`config.mk`:
```
export PLATFORM = asap7
export DESIGN_NAME = uart_device
export DESIGN_NICKNAME = d
export VERILOG_FILES = /design/src/rtl/uart_pkg.sv /design/src/rtl/uart_fifo.sv /design/src/rtl/uart_device.sv
export SDC_FILE = /design/constraint.sdc
export NUM_CORES = 1
export LEC_CHECK = 0
export BUFFER_PORTS_ARGS = -buffer_cell BUFx4_ASAP7_75t_R
export CAP_MARGIN = 25
export CORE_MARGIN = 2
export CORE_UTILIZATION = 59
export CORNER = WC
export CTS_CLUSTER_DIAMETER = 25
export DETAILED_ROUTE_END_ITERATION = 10
export PLACE_DENSITY = 0.82
export SYNTH_ARGS = -nofsm -noshare
export SYNTH_HDL_FRONTEND = slang
export SYNTH_SLANG_ARGS = --single-unit
```
`constraint.sdc`:
```
# times in ps, capacitances in fF
create_clock -name clk_i -period 1270 [get_ports clk_i]
set_input_delay 317.5 -clock clk_i [delete_from_list [all_inputs] [get_ports clk_i]]
set_output_delay 317.5 -clock clk_i [all_outputs]
set_load 0.5 [all_outputs]
```
`src/rtl/uart_pkg.sv`:
```
// Shared register map, status bit positions and FSM encoding for the memory-mapped UART.
package uart_pkg;

    localparam logic [1:0] REG_TXDATA = 2'd0;
    localparam logic [1:0] REG_RXDATA = 2'd1;
    localparam logic [1:0] REG_STATUS = 2'd2;
    localparam logic [1:0] REG_DIV    = 2'd3;

    localparam int STAT_TX_FULL    = 0;
    localparam int STAT_TX_EMPTY   = 1;
    localparam int STAT_RX_VALID   = 2;
    localparam int STAT_RX_OVERRUN = 3;

    localparam int MinDiv = 2;

    typedef enum logic [1:0] {IDLE, START, DATA, STOP} uart_state_e;

endpackage

```
`src/rtl/uart_fifo.sv`:
```
// Synchronous FIFO with a one-bit-wider count so full and empty are unambiguous.
module uart_fifo #(
    parameter int Width = 8,
    parameter int Depth = 8
) (
    input  logic                     clk_i,
    input  logic                     rst_ni,
    input  logic                     push_i,
    input  logic                     pop_i,
    input  logic [Width-1:0]         wdata_i,
    output logic [Width-1:0]         rdata_o,
    output logic                     full_o,
    output logic                     empty_o,
    output logic [$clog2(Depth):0]   count_o
);
    localparam int PtrW = $clog2(Depth);
    localparam int CntW = PtrW + 1;

    logic [Width-1:0] mem_q [Depth];
    logic [PtrW-1:0]  wr_ptr_q, rd_ptr_q;
    logic [CntW-1:0]  count_q;
    logic             do_push, do_pop;

    assign full_o  = (count_q == CntW'(Depth));
    assign empty_o = (count_q == '0);
    assign count_o = count_q;
    assign rdata_o = mem_q[rd_ptr_q];
    assign do_pop  = pop_i & ~empty_o;
    // A simultaneous pop frees the slot the push needs, so a full FIFO still accepts it.
    assign do_push = push_i & (~full_o | do_pop);

    always_ff @(posedge clk_i) begin
        if (do_push) mem_q[wr_ptr_q] <= wdata_i;
    end

    always_ff @(posedge clk_i) begin
        if (!rst_ni) begin
            wr_ptr_q <= '0;
            rd_ptr_q <= '0;
            count_q  <= '0;
        end else begin
            if (do_push) wr_ptr_q <= wr_ptr_q + 1'b1;
            if (do_pop)  rd_ptr_q <= rd_ptr_q + 1'b1;
            case ({do_push, do_pop})
                2'b10:   count_q <= count_q + 1'b1;
                2'b01:   count_q <= count_q - 1'b1;
                default: ;
            endcase
        end
    end

endmodule

```
`src/rtl/uart_device.sv`:
```
// Memory-mapped 8N1 UART: TX FIFO + serializer, RX deserializer + holding register, baud divider, irq.
module uart_device
    import uart_pkg::*;
#(
    parameter int DataWidth     = 32,
    parameter int AddrressWidth = 32,
    parameter int TxFifoDepth   = 8,
    parameter int DivWidth      = 16,
    parameter int DefaultDiv    = 434
) (
    input  logic                     clk_i,
    input  logic                     rst_ni,
    input  logic                     device_req_i,
    input  logic [AddrressWidth-1:0] device_addr_i,
    input  logic                     device_we_i,
    input  logic [DataWidth-1:0]     device_wdata_i,
    output logic [DataWidth-1:0]     device_rdata_o,
    output logic                     uart_tx_o,
    input  logic                     uart_rx_i,
    output logic                     irq_o
);
    localparam int CntW = $clog2(TxFifoDepth) + 1;

    logic [1:0]          reg_sel;
    logic                rd_en, wr_en, unused_bus;
    logic [DivWidth-1:0] div_q;
    logic [DataWidth-1:0] rdata_d;

    assign reg_sel    = device_addr_i[3:2];
    assign rd_en      = device_req_i & ~device_we_i;
    assign wr_en      = device_req_i & device_we_i;
    assign unused_bus = ^{device_addr_i, device_wdata_i};

    // ---------------- TX ----------------
    logic            tx_push, tx_pop, tx_full, tx_fifo_empty, tx_empty;
    logic [7:0]      tx_head;
    logic [CntW-1:0] tx_count;

    assign tx_push = wr_en && (reg_sel == REG_TXDATA);

    uart_fifo #(.Width(8), .Depth(TxFifoDepth)) u_tx_fifo (
        .clk_i   (clk_i),
        .rst_ni  (rst_ni),
        .push_i  (tx_push),
        .pop_i   (tx_pop),
        .wdata_i (device_wdata_i[7:0]),
        .rdata_o (tx_head),
        .full_o  (tx_full),
        .empty_o (tx_fifo_empty),
        .count_o (tx_count)
    );

    uart_state_e         tx_state_q, tx_state_d;
    logic [DivWidth-1:0] tx_cnt_q, tx_cnt_d;
    logic [2:0]          tx_bit_q, tx_bit_d;
    logic [7:0]          tx_shift_q, tx_shift_d;
    logic                tx_tick;

    assign tx_tick  = (tx_cnt_q == '0);
    assign tx_empty = (tx_count == '0) && (tx_state_q == IDLE);

    // The bit timer reloads from div_q only at bit boundaries, so DIV writes land on the next bit.
    always_comb begin
        tx_state_d = tx_state_q;
        tx_cnt_d   = tx_tick ? tx_cnt_q : tx_cnt_q - 1'b1;
        tx_bit_d   = tx_bit_q;
        tx_shift_d = tx_shift_q;
        tx_pop     = 1'b0;
        case (tx_state_q)
            IDLE: begin
                tx_cnt_d = tx_cnt_q;
                if (!tx_fifo_empty) begin
                    tx_pop     = 1'b1;
                    tx_shift_d = tx_head;
                    tx_cnt_d   = div_q - 1'b1;
                    tx_state_d = START;
                end
            end
            START: if (tx_tick) begin
                tx_state_d = DATA;
                tx_bit_d   = '0;
                tx_cnt_d   = div_q - 1'b1;
            end
            DATA: if (tx_tick) begin
                tx_cnt_d = div_q - 1'b1;
                if (tx_bit_q == 3'd7) begin
                    tx_state_d = STOP;
                end else begin
                    tx_bit_d   = tx_bit_q + 1'b1;
                    tx_shift_d = tx_shift_q >> 1;
                end
            end
            STOP: if (tx_tick) begin
                if (!tx_fifo_empty) begin
                    tx_pop     = 1'b1;
                    tx_shift_d = tx_head;
                    tx_cnt_d   = div_q - 1'b1;
                    tx_state_d = START;
                end else begin
                    tx_state_d = IDLE;
                end
            end
            default: ;
        endcase
    end

    always_comb begin
        case (tx_state_q)
            START:   uart_tx_o = 1'b0;
            DATA:    uart_tx_o = tx_shift_q[0];
            default: uart_tx_o = 1'b1;
        endcase
    end

    // ---------------- RX ----------------
    logic [1:0]          rx_sync_q;
    logic                rx_prev_q, rx_s, rx_deliver, rx_pop;
    uart_state_e         rx_state_q, rx_state_d;
    logic [DivWidth-1:0] rx_cnt_q, rx_cnt_d;
    logic [2:0]          rx_bit_q, rx_bit_d;
    logic [7:0]          rx_shift_q, rx_shift_d, rx_byte_q;
    logic                rx_valid_q, rx_ovr_q, rx_tick;

    assign rx_s    = rx_sync_q[1];
    assign rx_tick = (rx_cnt_q == '0);
    assign rx_pop  = rd_en && (reg_sel == REG_RXDATA) && rx_valid_q;

    always_comb begin
        rx_state_d = rx_state_q;
        rx_cnt_d   = rx_tick ? rx_cnt_q : rx_cnt_q - 1'b1;
        rx_bit_d   = rx_bit_q;
        rx_shift_d = rx_shift_q;
        rx_deliver = 1'b0;
        case (rx_state_q)
            IDLE: begin
                rx_cnt_d = rx_cnt_q;
                if (rx_prev_q && !rx_s) begin
                    rx_state_d = START;
                    rx_cnt_d   = (div_q >> 1) - 1'b1;
                end
            end
            START: if (rx_tick) begin
                rx_state_d = rx_s ? IDLE : DATA;
                rx_bit_d   = '0;
                rx_cnt_d   = div_q - 1'b1;
            end
            DATA: if (rx_tick) begin
                rx_shift_d = {rx_s, rx_shift_q[7:1]};
                rx_cnt_d   = div_q - 1'b1;
                if (rx_bit_q == 3'd7) rx_state_d = STOP;
                else                  rx_bit_d   = rx_bit_q + 1'b1;
            end
            STOP: if (rx_tick) begin
                rx_deliver = rx_s;
                rx_state_d = IDLE;
            end
            default: ;
        endcase
    end

    // ---------------- Registers ----------------
    always_comb begin
        rdata_d = '0;
        case (reg_sel)
            REG_RXDATA: begin
                rdata_d[DataWidth-1] = rx_valid_q;
                rdata_d[7:0]         = rx_byte_q;
            end
            REG_STATUS: begin
                rdata_d[STAT_TX_FULL]    = tx_full;
                rdata_d[STAT_TX_EMPTY]   = tx_empty;
                rdata_d[STAT_RX_VALID]   = rx_valid_q;
                rdata_d[STAT_RX_OVERRUN] = rx_ovr_q;
            end
            REG_DIV: rdata_d[DivWidth-1:0] = div_q;
            default: ;
        endcase
    end

    always_ff @(posedge clk_i) begin
        if (!rst_ni) begin
            tx_state_q <= IDLE;
            tx_cnt_q   <= '0;
            tx_bit_q   <= '0;
            tx_shift_q <= '0;
            rx_state_q <= IDLE;
            rx_cnt_q   <= '0;
            rx_bit_q   <= '0;
            rx_shift_q <= '0;
            rx_sync_q  <= 2'b11;
            rx_prev_q  <= 1'b1;
        end else begin
            tx_state_q <= tx_state_d;
            tx_cnt_q   <= tx_cnt_d;
            tx_bit_q   <= tx_bit_d;
            tx_shift_q <= tx_shift_d;
            rx_state_q <= rx_state_d;
            rx_cnt_q   <= rx_cnt_d;
            rx_bit_q   <= rx_bit_d;
            rx_shift_q <= rx_shift_d;
            rx_sync_q  <= {rx_sync_q[0], uart_rx_i};
            rx_prev_q  <= rx_s;
        end
    end

    always_ff @(posedge clk_i) begin
        if (!rst_ni) begin
            div_q          <= DivWidth'(DefaultDiv);
            rx_byte_q      <= '0;
            rx_valid_q     <= 1'b0;
            rx_ovr_q       <= 1'b0;
            device_rdata_o <= '0;
            irq_o          <= 1'b0;
        end else begin
            if (wr_en && (reg_sel == REG_DIV))
                div_q <= (device_wdata_i[DivWidth-1:0] < DivWidth'(MinDiv)) ?
                         DivWidth'(MinDiv) : device_wdata_i[DivWidth-1:0];
            if (rd_en) device_rdata_o <= rdata_d;
            if (wr_en && (reg_sel == REG_STATUS) && device_wdata_i[STAT_RX_OVERRUN])
                rx_ovr_q <= 1'b0;
            // A pop clears the byte so a read of an empty RXDATA returns all zeros.
            if (rx_deliver) begin
                if (!rx_valid_q || rx_pop) begin
                    rx_byte_q  <= rx_shift_q;
                    rx_valid_q <= 1'b1;
                end else begin
                    rx_ovr_q <= 1'b1;
                end
            end else if (rx_pop) begin
                rx_valid_q <= 1'b0;
                rx_byte_q  <= '0;
            end
            irq_o <= rx_valid_q | rx_ovr_q;
        end
    end

endmodule

```
`asap7_excerpts/config.mk`:
```
# From asap7/config.mk (excerpt)
# A value set with ?= is a default, which the design's own settings replace.
export DONT_USE_CELLS          = *x1p*_ASAP7* *xp*_ASAP7*
export DONT_USE_CELLS          += SDF* ICG*
export MIN_ROUTING_LAYER       ?= M2
export MIN_CLK_ROUTING_LAYER   ?= M4
export MAX_ROUTING_LAYER       ?= M7
```
`asap7_excerpts/tech.lef`:
```
# From asap7/lef/asap7_tech_1x_201209.lef (excerpt)
LAYER M1
  TYPE ROUTING ;
  DIRECTION VERTICAL ;
  PITCH 0.036 ;
  WIDTH 0.018 ;
END M1
LAYER M2
  TYPE ROUTING ;
  DIRECTION HORIZONTAL ;
  WIDTH 0.018 ;
  PITCH 0.045 0.036 ;
END M2
LAYER M3
  TYPE ROUTING ;
  DIRECTION VERTICAL ;
  PITCH 0.036 ;
  WIDTH 0.018 ;
END M3
LAYER M4
  TYPE ROUTING ;
  DIRECTION HORIZONTAL ;
  PITCH 0.048 ;
  WIDTH 0.024 ;
END M4
LAYER M5
  TYPE ROUTING ;
  DIRECTION VERTICAL ;
  PITCH 0.048 ;
  WIDTH 0.024 ;
END M5
LAYER M6
  TYPE ROUTING ;
  DIRECTION HORIZONTAL ;
  PITCH 0.064 ;
  WIDTH 0.032 ;
END M6
LAYER M7
  TYPE ROUTING ;
  DIRECTION VERTICAL ;
  PITCH 0.064 ;
  WIDTH 0.032 ;
  TYPE ROUTING ;
  DIRECTION VERTICAL ;
END M7
# From asap7/lef/asap7sc7p5t_28_R_1x_220121a.lef (excerpt)
SITE asap7sc7p5t
  CLASS CORE ;
  SIZE 0.054 BY 0.270 ;
END asap7sc7p5t
```
`asap7_excerpts/setRC.tcl`:
```
# From asap7/setRC.tcl (excerpt)
# kohm/um and fF/um, for estimates until the routed wires are extracted.
set_layer_rc -layer M2 -resistance 4.62311E-02 -capacitance 1.84542E-01
set_layer_rc -layer M3 -resistance 3.63251E-02 -capacitance 1.53955E-01
set_layer_rc -layer M4 -resistance 2.03083E-02 -capacitance 1.89434E-01
set_layer_rc -layer M5 -resistance 1.93005E-02 -capacitance 1.71593E-01
set_layer_rc -layer M6 -resistance 1.18619E-02 -capacitance 1.76146E-01
set_layer_rc -layer M7 -resistance 1.25311E-02 -capacitance 1.47030E-01
set_wire_rc -signal -resistance 3.23151E-02 -capacitance 1.73323E-01
set_wire_rc -clock -resistance 5.13971E-02 -capacitance 1.44549E-01
```
`asap7_excerpts/cells.lib`:
```
/* Excerpt of the cell library that the flow read, with its values unchanged. It holds, for a
   selection of cell families, the type with the most total area after synthesis. It also covers
   part of the worst setup path after synthesis. Some of that path's arcs have their delay table, in
   full. Further tables are examples, with their first few index points only. Units and nominal
   conditions, the same in each file, are given once. Other cells, attributes and tables are
   omitted. */
/* asap7/lib/NLDM/asap7sc7p5t_INVBUF_RVT_SS_nldm_220122.lib.gz */
library (asap7sc7p5t_INVBUF_RVT_SS_nldm_211120) {
  delay_model : table_lookup;
  capacitive_load_unit (1,ff);
  leakage_power_unit : "1pW";
  time_unit : "1ps";
  voltage_unit : "1V";
  nom_temperature : 100;
  nom_voltage : 0.63;
  operating_conditions (PVT_0P63V_100C) {
    process : 1;
    temperature : 100;
    voltage : 0.63;
  }
  lu_table_template (delay_template_7x7_x1) {
    variable_1 : input_net_transition;
    variable_2 : total_output_net_capacitance;
  }
  cell (BUFx2_ASAP7_75t_R) {
    area : 0.0729;
    leakage_power () {
      value : 1885.9;
    }
    pin (Y) {
      direction : output;
      function : "A";
      max_capacitance : 92.16;
    }
    pin (A) {
      direction : input;
      capacitance : 0.5065;
    }
  }
  cell (INVx1_ASAP7_75t_R) {
    area : 0.04374;
    pin (Y) {
      direction : output;
      function : "!A";
      max_capacitance : 46.08;
      timing () {
        related_pin : "A";
        timing_sense : negative_unate;
        timing_type : combinational;
        cell_rise (delay_template_7x7_x1) {
          index_1 ("5, 10, 20, 40, 80, 160, 320");
          index_2 ("0.72, 1.44, 2.88, 5.76, 11.52, 23.04, 46.08");
          values ( \
            "9.93603, 14.6233, 23.8787, 42.3144, 79.1168, 152.711, 299.817", \
            "11.7055, 16.4251, 25.6911, 44.1006, 80.8881, 154.471, 301.598", \
            "15.21, 20.0288, 29.3156, 47.7034, 84.4857, 158.116, 305.027", \
            "20.1677, 26.8262, 36.9058, 55.3468, 92.0173, 165.379, 312.396", \
            "26.7299, 36.0015, 49.924, 70.5385, 107.323, 180.453, 327.172", \
            "35.0102, 47.861, 67.3146, 96.2208, 137.845, 211.234, 357.597", \
            "45.5214, 63.2034, 89.6068, 130.32, 188.379, 272.288, 419.513" \
          );
        }
      }
    }
    pin (A) {
      direction : input;
      capacitance : 0.578766;
    }
  }
}
/* asap7/lib/NLDM/asap7sc7p5t_OA_RVT_SS_nldm_211120.lib.gz */
library (asap7sc7p5t_OA_RVT_SS_nldm_211120) {
  cell (OA211x2_ASAP7_75t_R) {
    area : 0.11664;
    leakage_power () {
      value : 2244.72;
    }
    pin (Y) {
      direction : output;
      function : "(A1 * B * C) + (A2 * B * C)";
      max_capacitance : 92.16;
    }
    pin (A1) {
      direction : input;
      capacitance : 0.452518;
    }
    pin (A2) {
      direction : input;
      capacitance : 0.481403;
    }
    pin (B) {
      direction : input;
      capacitance : 0.364942;
    }
    pin (C) {
      direction : input;
      capacitance : 0.375156;
    }
  }
}
/* asap7/lib/NLDM/asap7sc7p5t_SEQ_RVT_SS_nldm_220123.lib */
library (asap7sc7p5t_SEQ_RVT_SS_nldm_220123) {
  power_lut_template (passive_power_template_7x1) {
    variable_1 : input_transition_time;
  }
  cell (DFFHQNx1_ASAP7_75t_R) {
    area : 0.2916;
    leakage_power () {
      value : 3148.24;
    }
    pin (QN) {
      direction : output;
      function : "IQN";
      max_capacitance : 46.08;
    }
    pin (CLK) {
      direction : input;
      capacitance : 0.446638;
      internal_power () {
        when : "(!D * !QN)";
        fall_power (passive_power_template_7x1) {
          index_1 ("5, 10, 20");
          values ( \
            "0.451302, 0.449199, 0.445102" \
          );
        }
      }
    }
    pin (D) {
      direction : input;
      capacitance : 0.524726;
    }
    ff (IQN,IQNN) {
      clocked_on : "CLK";
      next_state : "!D";
    }
  }
}
/* asap7/lib/NLDM/asap7sc7p5t_SIMPLE_RVT_SS_nldm_211120.lib.gz */
library (asap7sc7p5t_SIMPLE_RVT_SS_nldm_211120) {
  lu_table_template (delay_template_7x7_x1) {
    variable_1 : input_net_transition;
    variable_2 : total_output_net_capacitance;
  }
  power_lut_template (power_template_7x7_x1) {
    variable_1 : input_transition_time;
    variable_2 : total_output_net_capacitance;
  }
  cell (NAND2x1_ASAP7_75t_R) {
    area : 0.08748;
    leakage_power () {
      value : 1019.9;
    }
    pin (Y) {
      direction : output;
      function : "(!A) + (!B)";
      max_capacitance : 46.08;
      internal_power () {
        related_pin : "B";
        rise_power (power_template_7x7_x1) {
          index_1 ("5, 10");
          index_2 ("0.72, 1.44, 2.88");
          values ( \
            "0.154834, 0.159677, 0.1632", \
            "0.148475, 0.154539, 0.158739" \
          );
        }
      }
    }
    pin (A) {
      direction : input;
      capacitance : 0.924899;
    }
    pin (B) {
      direction : input;
      capacitance : 0.924444;
    }
  }
  cell (NOR2x1_ASAP7_75t_R) {
    area : 0.08748;
    pin (Y) {
      direction : output;
      function : "(!A * !B)";
      max_capacitance : 46.08;
      timing () {
        related_pin : "B";
        timing_sense : negative_unate;
        timing_type : combinational;
        cell_fall (delay_template_7x7_x1) {
          index_1 ("5, 10, 20, 40, 80, 160, 320");
          index_2 ("0.72, 1.44, 2.88, 5.76, 11.52, 23.04, 46.08");
          values ( \
            "10.1934, 13.9223, 20.9734, 34.9962, 62.8774, 118.555, 229.875", \
            "11.8605, 15.5936, 22.746, 36.7519, 64.6009, 120.45, 231.687", \
            "15.4593, 19.281, 26.4083, 40.5106, 68.3756, 124.102, 235.211", \
            "20.5977, 25.8017, 33.9297, 48.0459, 75.9674, 131.651, 242.712", \
            "27.8939, 35.2207, 46.3748, 63.4005, 91.3216, 146.939, 257.706", \
            "38.4387, 48.4326, 64.1508, 87.6635, 122.453, 178.686, 287.481", \
            "53.7454, 67.3051, 89.0294, 120.683, 169.392, 239.551, 352.34" \
          );
        }
      }
    }
    pin (A) {
      direction : input;
      capacitance : 0.940205;
    }
    pin (B) {
      direction : input;
      capacitance : 0.955654;
    }
  }
  cell (OR3x1_ASAP7_75t_R) {
    area : 0.08748;
    pin (Y) {
      direction : output;
      function : "(A) + (B) + (C)";
      max_capacitance : 46.08;
      timing () {
        related_pin : "C";
        timing_sense : positive_unate;
        timing_type : combinational;
        cell_fall (delay_template_7x7_x1) {
          index_1 ("5, 10, 20, 40, 80, 160, 320");
          index_2 ("0.72, 1.44, 2.88, 5.76, 11.52, 23.04, 46.08");
          values ( \
            "43.1336, 48.6578, 57.6897, 73.1781, 101.795, 157.706, 269.092", \
            "44.2832, 49.8127, 58.8612, 74.3498, 102.966, 158.86, 270.26", \
            "46.2898, 51.8108, 60.8392, 76.32, 104.954, 160.882, 272.265", \
            "49.9615, 55.4759, 64.4735, 79.9924, 108.598, 164.506, 275.89", \
            "55.8616, 61.5917, 70.8082, 86.4769, 115.17, 171.063, 282.463", \
            "63.9555, 70.0792, 79.7669, 95.8531, 124.937, 181.136, 292.48", \
            "75.9836, 82.5547, 92.858, 109.67, 139.301, 195.703, 307.468" \
          );
        }
      }
    }
    pin (A) {
      direction : input;
      capacitance : 0.549179;
    }
    pin (B) {
      direction : input;
      capacitance : 0.510903;
    }
    pin (C) {
      direction : input;
      capacitance : 0.511424;
    }
  }
}
```
# Word level (Yosys, flattened, before mapping)
# Memories as Yosys holds them, arrays and structs flattened. A register that Yosys moved wholly into a read port is not among the register bits.
# Cells that the tools add are included.
# W data, S select, Z words.
dict set report totals {
  ff_bits 115
  ramBits 64
  in_bits 69
  output_inout_bits 34
  wordCells 160
  n_memories 1
}
# name depth word_bits read_ports rd_clocked_by_memory_dff write_ports line
set memory_table {}
lappend memory_table {u_tx_fifo.mem_q 8 8 1 1 1 uart_fifo.sv:19} ;# logic [Width-1:0] mem_q [Depth];
dict set report op_classes {
  add_sub_neg 10
  magnitude_cmp 1
  n_eq_ne 27
  muxes 62
  bitwise 9
  reduce_logical 31
}
# op count
set op_table {}
lappend op_table {{$mux W16} 9}
lappend op_table {{$mux W8} 8}
lappend op_table {{$pmux W16 S3} 1}
lappend op_table {{$sub A16 B1 Y16 const B} 3}
lappend op_table {{$logic_not A16 Y1} 2}
lappend op_table {{$pmux W16 S2} 1}
lappend op_table {{$mux W3} 8}
lappend op_table {{$ne A2 B2 Y1 const B} 12}
lappend op_table {{$pmux W8 S3} 1}
lappend op_table {{$mux W2} 11}
lappend op_table {{$lt A16 B2 Y1 const B} 1}
lappend op_table {{$pmux W2 S4} 2}
lappend op_table {{$pmux W4 S2} 2}
lappend op_table {{$sub A15 B1 Y16 const B} 1}
lappend op_table {{$eq A2 B2 Y1 const B} 7}
lappend op_table {{$mux W1} 14}
lappend op_table {{$add A3 B1 Y3 const B} 4}
lappend op_table {{$pmux W3 S2} 2}
lappend op_table {{$pmux W4 S3} 1}
lappend op_table {{$reduce_and A4 Y1} 3}
lappend op_table {{$reduce_and A5 Y1} 2}
lappend op_table {{$eq A2 B1 Y1 const B} 4}
lappend op_table {{$logic_and A1 B1 Y1} 8}
lappend op_table {{$reduce_bool A2 Y1} 4}
lappend op_table {{other kinds (16)} 29}

# Depth between registers and ports, before layout
dict set report logic_depth {
  depth_word 9
  mapped_depth 10
  ltp_nobuf 7
}

# Hierarchy
# A second synthesis with hierarchy kept.
dict set report unflattened {
  hier_cells 1269
  area_unflattened_um2 153.454
}
# module n_inst cells_per_inst area_each_um2 seq_area_each_um2
set by_module_without_submodules {}
lappend by_module_without_submodules {uart_device 1 817 99.261 30.618}
lappend by_module_without_submodules {uart_fifo 1 452 54.194 22.453}

# Worst setup path before layout
# No wires, ideal clock.
dict set report synth_path {
  kind {input -> register}
  from {in device_addr_i[3]}
  to {reg rx_byte_q[0]}
  setup_ps 30.0
  arrival_ps 651.8
  required_time_ps 1240.0
  setup_slack_ps 588.2
  stages 7
  n_path_buf 1
  cell_sequence {BUFx2 INVx1 AND4x1 NOR2x1 OR4x1 OR3x1 NAND2x1}
}
dict set report synth_between {
  elab_chain_len 6
  word_cells_on_any_way 7
  classes_between {2 x eq/ne; 5 x reduce/logical}
}
# element line
set synth_rtl {}
lappend synth_rtl {{start, declared} uart_device.sv:14} ;# input logic [AddrressWidth-1:0] device_addr_i,
lappend synth_rtl {{$eq A2 B1 Y1 *} uart_device.sv:126} ;# assign rx_pop = rd_en && (reg_sel == REG_RXDATA) && rx_valid_q;
lappend synth_rtl {{$logic_and A1 B1 Y1 * (2 in series)} uart_device.sv:126}
lappend synth_rtl {{$logic_or A1 B1 Y1} uart_device.sv:223} ;# if (!rx_valid_q || rx_pop) begin
lappend synth_rtl {{$ne A2 B1 Y1 (no source line)} --}
lappend synth_rtl {{$reduce_and A2 Y1 (no source line) *} --}
lappend synth_rtl {{end signal, assigned} uart_device.sv:224} ;# rx_byte_q <= rx_shift_q;
lappend synth_rtl {{end, declared} uart_device.sv:121} ;# logic [7:0] rx_shift_q, rx_shift_d, rx_byte_q;
# Every way passes the cells marked *; elsewhere a longest branch is shown, timed or not.
# A chain may end at the register's enable or synchronous reset.

# Worst setup path after layout
dict set report layout_path {
  from {reg tx_state_q[1]}
  to {out uart_tx_o}
}
dict set report layout_between {
  elab_chain_len 2
  word_cells_on_any_way 3
  classes_between {2 x eq/ne; 1 x mux}
}
# element line
set layout_rtl {}
lappend layout_rtl {{start, declared} uart_device.sv:53} ;# uart_state_e tx_state_q, tx_state_d;
lappend layout_rtl {{start signal, assigned} uart_device.sv:193} ;# tx_state_q <= tx_state_d;
lappend layout_rtl {{$eq A2 B2 Y1 / $eq A2 B1 Y1 (equally long branches)} uart_device.sv:108} ;# case (tx_state_q)
lappend layout_rtl {{$pmux W1 S2 *} uart_device.sv:108}
lappend layout_rtl {{end, declared} uart_device.sv:18} ;# output logic uart_tx_o,
# Marks and branches as above.

# Cells and area after synthesis, for the excerpt's cell types
# cell_type count area_um2
set synth_cells_by_type {}
lappend synth_cells_by_type {DFFHQNx1 182 53.071}
lappend synth_cells_by_type {NAND2x1 161 14.084}
lappend synth_cells_by_type {OA211x2 100 11.664}
lappend synth_cells_by_type {BUFx2 133 9.696}
lappend synth_cells_by_type {INVx1 120 5.249}
lappend synth_cells_by_type {OR3x1 51 4.461}
lappend synth_cells_by_type {NOR2x1 26 2.274}
lappend synth_cells_by_type {{types not in the excerpt (34)} 472 51.832}
lappend synth_cells_by_type {{all cells} 1245 152.332}

# Worst setup path after synthesis, arc by arc
# No wires, ideal clock.
dict set report synth_path_start {
  kind {input -> register}
  input_arrival_ps 317.5
}
# cell_type pins edges in_slew_ps load_fF cell_delay_ps
set synth_arcs {}
lappend synth_arcs {BUFx2 {A to Y} {fall to fall} 0.0 4.92 36.3}
lappend synth_arcs {INVx1 {A to Y} {fall to rise} 31.5 5.76 52.1}
lappend synth_arcs {AND4x1 {D to Y} {rise to rise} 86.1 1.50 63.0}
lappend synth_arcs {NOR2x1 {B to Y} {rise to fall} 34.9 1.48 24.3}
lappend synth_arcs {OR4x1 {D to Y} {fall to fall} 34.9 4.09 85.5}
lappend synth_arcs {OR3x1 {C to Y} {fall to fall} 56.0 0.89 53.7}
lappend synth_arcs {NAND2x1 {A to Y} {fall to rise} 21.2 0.52 19.4}
dict set report synth_capture {
  arrival_ps 651.8
  required_time_ps 1240.0
  setup_slack_ps 588.2
}

==> flow_summary_export.csv <==
group,metric,value,unit
run_status,status,"completed",
die,die_h,20.07,microns
timing,fin_skew,11.84,ps
timing,drv_slew,0,
pwr,swShare,35.59,%
pwr,p_clk_share,22.9,%
placed_design,gp_congestion,0.5916,
timing,fin_tns_setup,0,ps
setup_path,cp.required,953,ps
finish,final_cell_mix,"181 x DFFHQNx1, 161 x NAND2x1, 120 x INVx1",
finish,syn_to_final_growth,1.398,%
setup_path,arrival,443,ps
worst_hold_path,holdPathStages,1,
setup_path,worstSetupPathType,"reg -> out",
finish,antenna_cells,0,
finish,mostFrequentLayoutCell,"DFFHQNx1",
finish,fillers,1232,
logic_synthesis,yosysSeqAreaShare,34.84,%
setup_path,path_max_fanout,20,
global_route,grt_max_degree,64,
placed_design,dp_hpwl,1937,microns
logic_synthesis,ys_warn_count,1,
logic_synthesis,ys_types,41,
run,max_cap_viol_count,0,
timing,rsz0062_at_grt,"no",
logic_synthesis,async_flop_share,0,%
detailed_routing,drc,0,
pwr,power_frac_comb,39.3,%
setup_path,ff2ff_path_depth,6,
detailed_routing,wl_per_cell,2.161,microns
clock_network,hold_buffers,0,
global_route,grt_pass1_wl,4421,microns
placed_design,portBuffers,41,
global_route,grt_usage,8.095,%
clock_network,clock_path_buffers,2,
die,ios,103,
clock_network,numClockSinks,182,
logic_synthesis,ys_dominant_reg_cell,"DFFHQNx1",
die,die_area,402.7,sq um
global_route,grt_pass1_vias,9048,
clock_network,postCtsSetupRepairBufs,0,
setup_path,setup.worst_path.end_class,"output port",
pwr,leakagePower,1.948,uW
die,initial_core_util,60.86,%
die,num_rows,58,
detailed_routing,dr.pass1.iters,4,
pwr,ir_drop,1.670,mV
detailed_routing,route.m4.wl,306,microns
detailed_routing,wl,2792,microns
die,die_w,20.07,microns
finish,drive_above_1_share,32.82,%
clock_network,numCtsBuffers,17,
timing,clock.fmax,1316,MHz
timing,finalHoldViolCount,0,
logic_synthesis,synth_seq_cells,182,
worst_hold_path,hold_class,"reg -> reg",
die,core-area,250.3,sq um
timing,setup_viol,0,
clock_network,clkLatencyLatePin,131,ps
finish,nets,1234,
detailed_routing,viasPerCell,7.829,
pwr,internal-power,318.5,uW
clock_network,cts_root_buf,"BUFx4",
timing,tightestPinTransition,251.9,ps
global_route,gr-total-overflow,0,
clock_network,h-tree-depth,4,
timing,whs,65.07,ps
logic_synthesis,netlist_area,152.3,sq um
timing,finalCritPeriodShare,59.85,%
detailed_routing,route.vias.total,10120,
clock_network,clk_pin_slew,29,ps
clock_network,cts_tree,"done",
logic_synthesis,netlist_instances,1245,
setup_path,cp-start-kind,"flip-flop",
pwr,power_density,3221,nW/um^2
timing,slew-limit-headroom,21.28,%
detailed_routing,drt_iter0_markers,298,
detailed_routing,drtAntennaViolNets,0,
pwr,p_switching,177.1,uW
pwr,p_seq_share,37.8,%
clock_network,cts_resized,0,
detailed_routing,wl_m2,1097,microns
detailed_routing,route.m3.wl,1338,microns
timing,finalCriticalPeriod,760.1,ps
logic_synthesis,syn_avg_cell_area,0.1224,sq um
## through the flow
stage | power, uW | std cells | util (%) | cell area (sq um) | setup slack, ps
4_1_cts | 497.3 | 1292 | 61.71 | 154.5 | 507.3
6_report | 497.5 | 1292 | 61.71 | 154.5 | 509.9
3_3_place_gp | 384.1 | 1261 | 58.81 | 147.2 | 503.1
3_5_place_dp | 386.7 | 1261 | 58.81 | 147.2 | 498.2
5_1_grt | 513.1 | 1292 | 61.71 | 154.5 | 487.3
2_1_floorplan | 380.0 | 1259 | - | 152.9 | 588.2
## final timing paths
check                                                 from                         endpoint  slack (ps)
worst max register to register    tx_cnt_q[0]$_SDFFE_PN0P_  u_tx_fifo.mem_q[7][3]$_DFFE_PP_         618
worst min register to register     rx_sync_q[0]$_SDFF_PN1_          rx_sync_q[1]$_SDFF_PN1_          65
worst min-delay path               rx_sync_q[0]$_SDFF_PN1_          rx_sync_q[1]$_SDFF_PN1_          65
worst max-delay path            tx_state_q[1]$_SDFFE_PN0P_                        uart_tx_o         510
## routing by layer
layer	global-route usage [%]	vias to the layer above	part of all wire (%)
M4	2.309	56	11
M7	0	-	0
M3	15.85	607	48
M1	-	4008	-
M5	1.528	0	1.8
M6	0	0	0
M2	19.67	5444	39
## synth_stat cells (all sizes together), types with 26 or more instances
| cell | instances | share of area, % |
|---|---|---|
| AND2 | 49 | 2.8 |
| AND3 | 48 | 2.8 |
| AND4 | 28 | 1.9 |
| AO21 | 70 | 4.0 |
| BUF | 159 | 8.9 |
| DFFHQN | 182 | 35 |
| INV | 120 | 3.4 |
| NAND2 | 162 | 9.3 |
| NOR2 | 26 | 1.5 |
| OA21 | 92 | 6.2 |
| OA211 | 100 | 7.7 |
| OR3 | 51 | 2.9 |
| XNOR2 | 38 | 4.0 |
## worst max-delay path, cell delays in order, from the launching register on
cell	delay, ps
DFFHQNx1	116
INVx1	36
AND2x2	87
AOI21x1	28
BUFx4	46
## area by class of cell
type | count | area [sq um] | area share (%)
multi-input combinational | 783 | 80.35 | 52.02
tap | 116 | 3.383 | 2.190
clock buffer | 17 | 3.368 | 2.180
sequential | 182 | 53.09 | 34.37
tie | 15 | 0.6561 | 0.4248
inverter | 120 | 5.249 | 3.398
timing repair buffer | 45 | 4.476 | 2.898
clock inverter | 14 | 3.893 | 2.520
## registers in the layout, summed over array words and instances, names as in the netlist, 4 cells and up, named ones only
name               cells
tx_shift_q             8
device_rdata_o        17
rx_cnt_q              16
u_tx_fifo.count_o      4
rx_shift_q             8
rx_byte_q              8
div_q                 16
u_tx_fifo.mem_q       64
tx_cnt_q              16
## power groups by stage
stage,sequential (uW),clock (uW),combinational (uW)
2_1_floorplan,187,0,193
3_3_place_gp,193,0,192
3_5_place_dp,193,0,194
4_1_cts,188,114,195
5_1_grt,190,119,205
6_report,188,114,196
## cell families (layout without fill, tap and decap cells)
logic type / after synthesis / in the layout / synth area share (%)
compound gates: 330 / 330 / 23.70
xor+xnor: 40 / 40 / 4.211
fa+ha+maj: 1 / 1 / 0.1340
buf+inv: 279 / 196 / 12.39
flops: 182 / 182 / 34.84
other cells: 1 / 15 / 0.02871
simple gates: 412 / 412 / 24.70
Note: power is estimated with default switching activity, not from simulation.
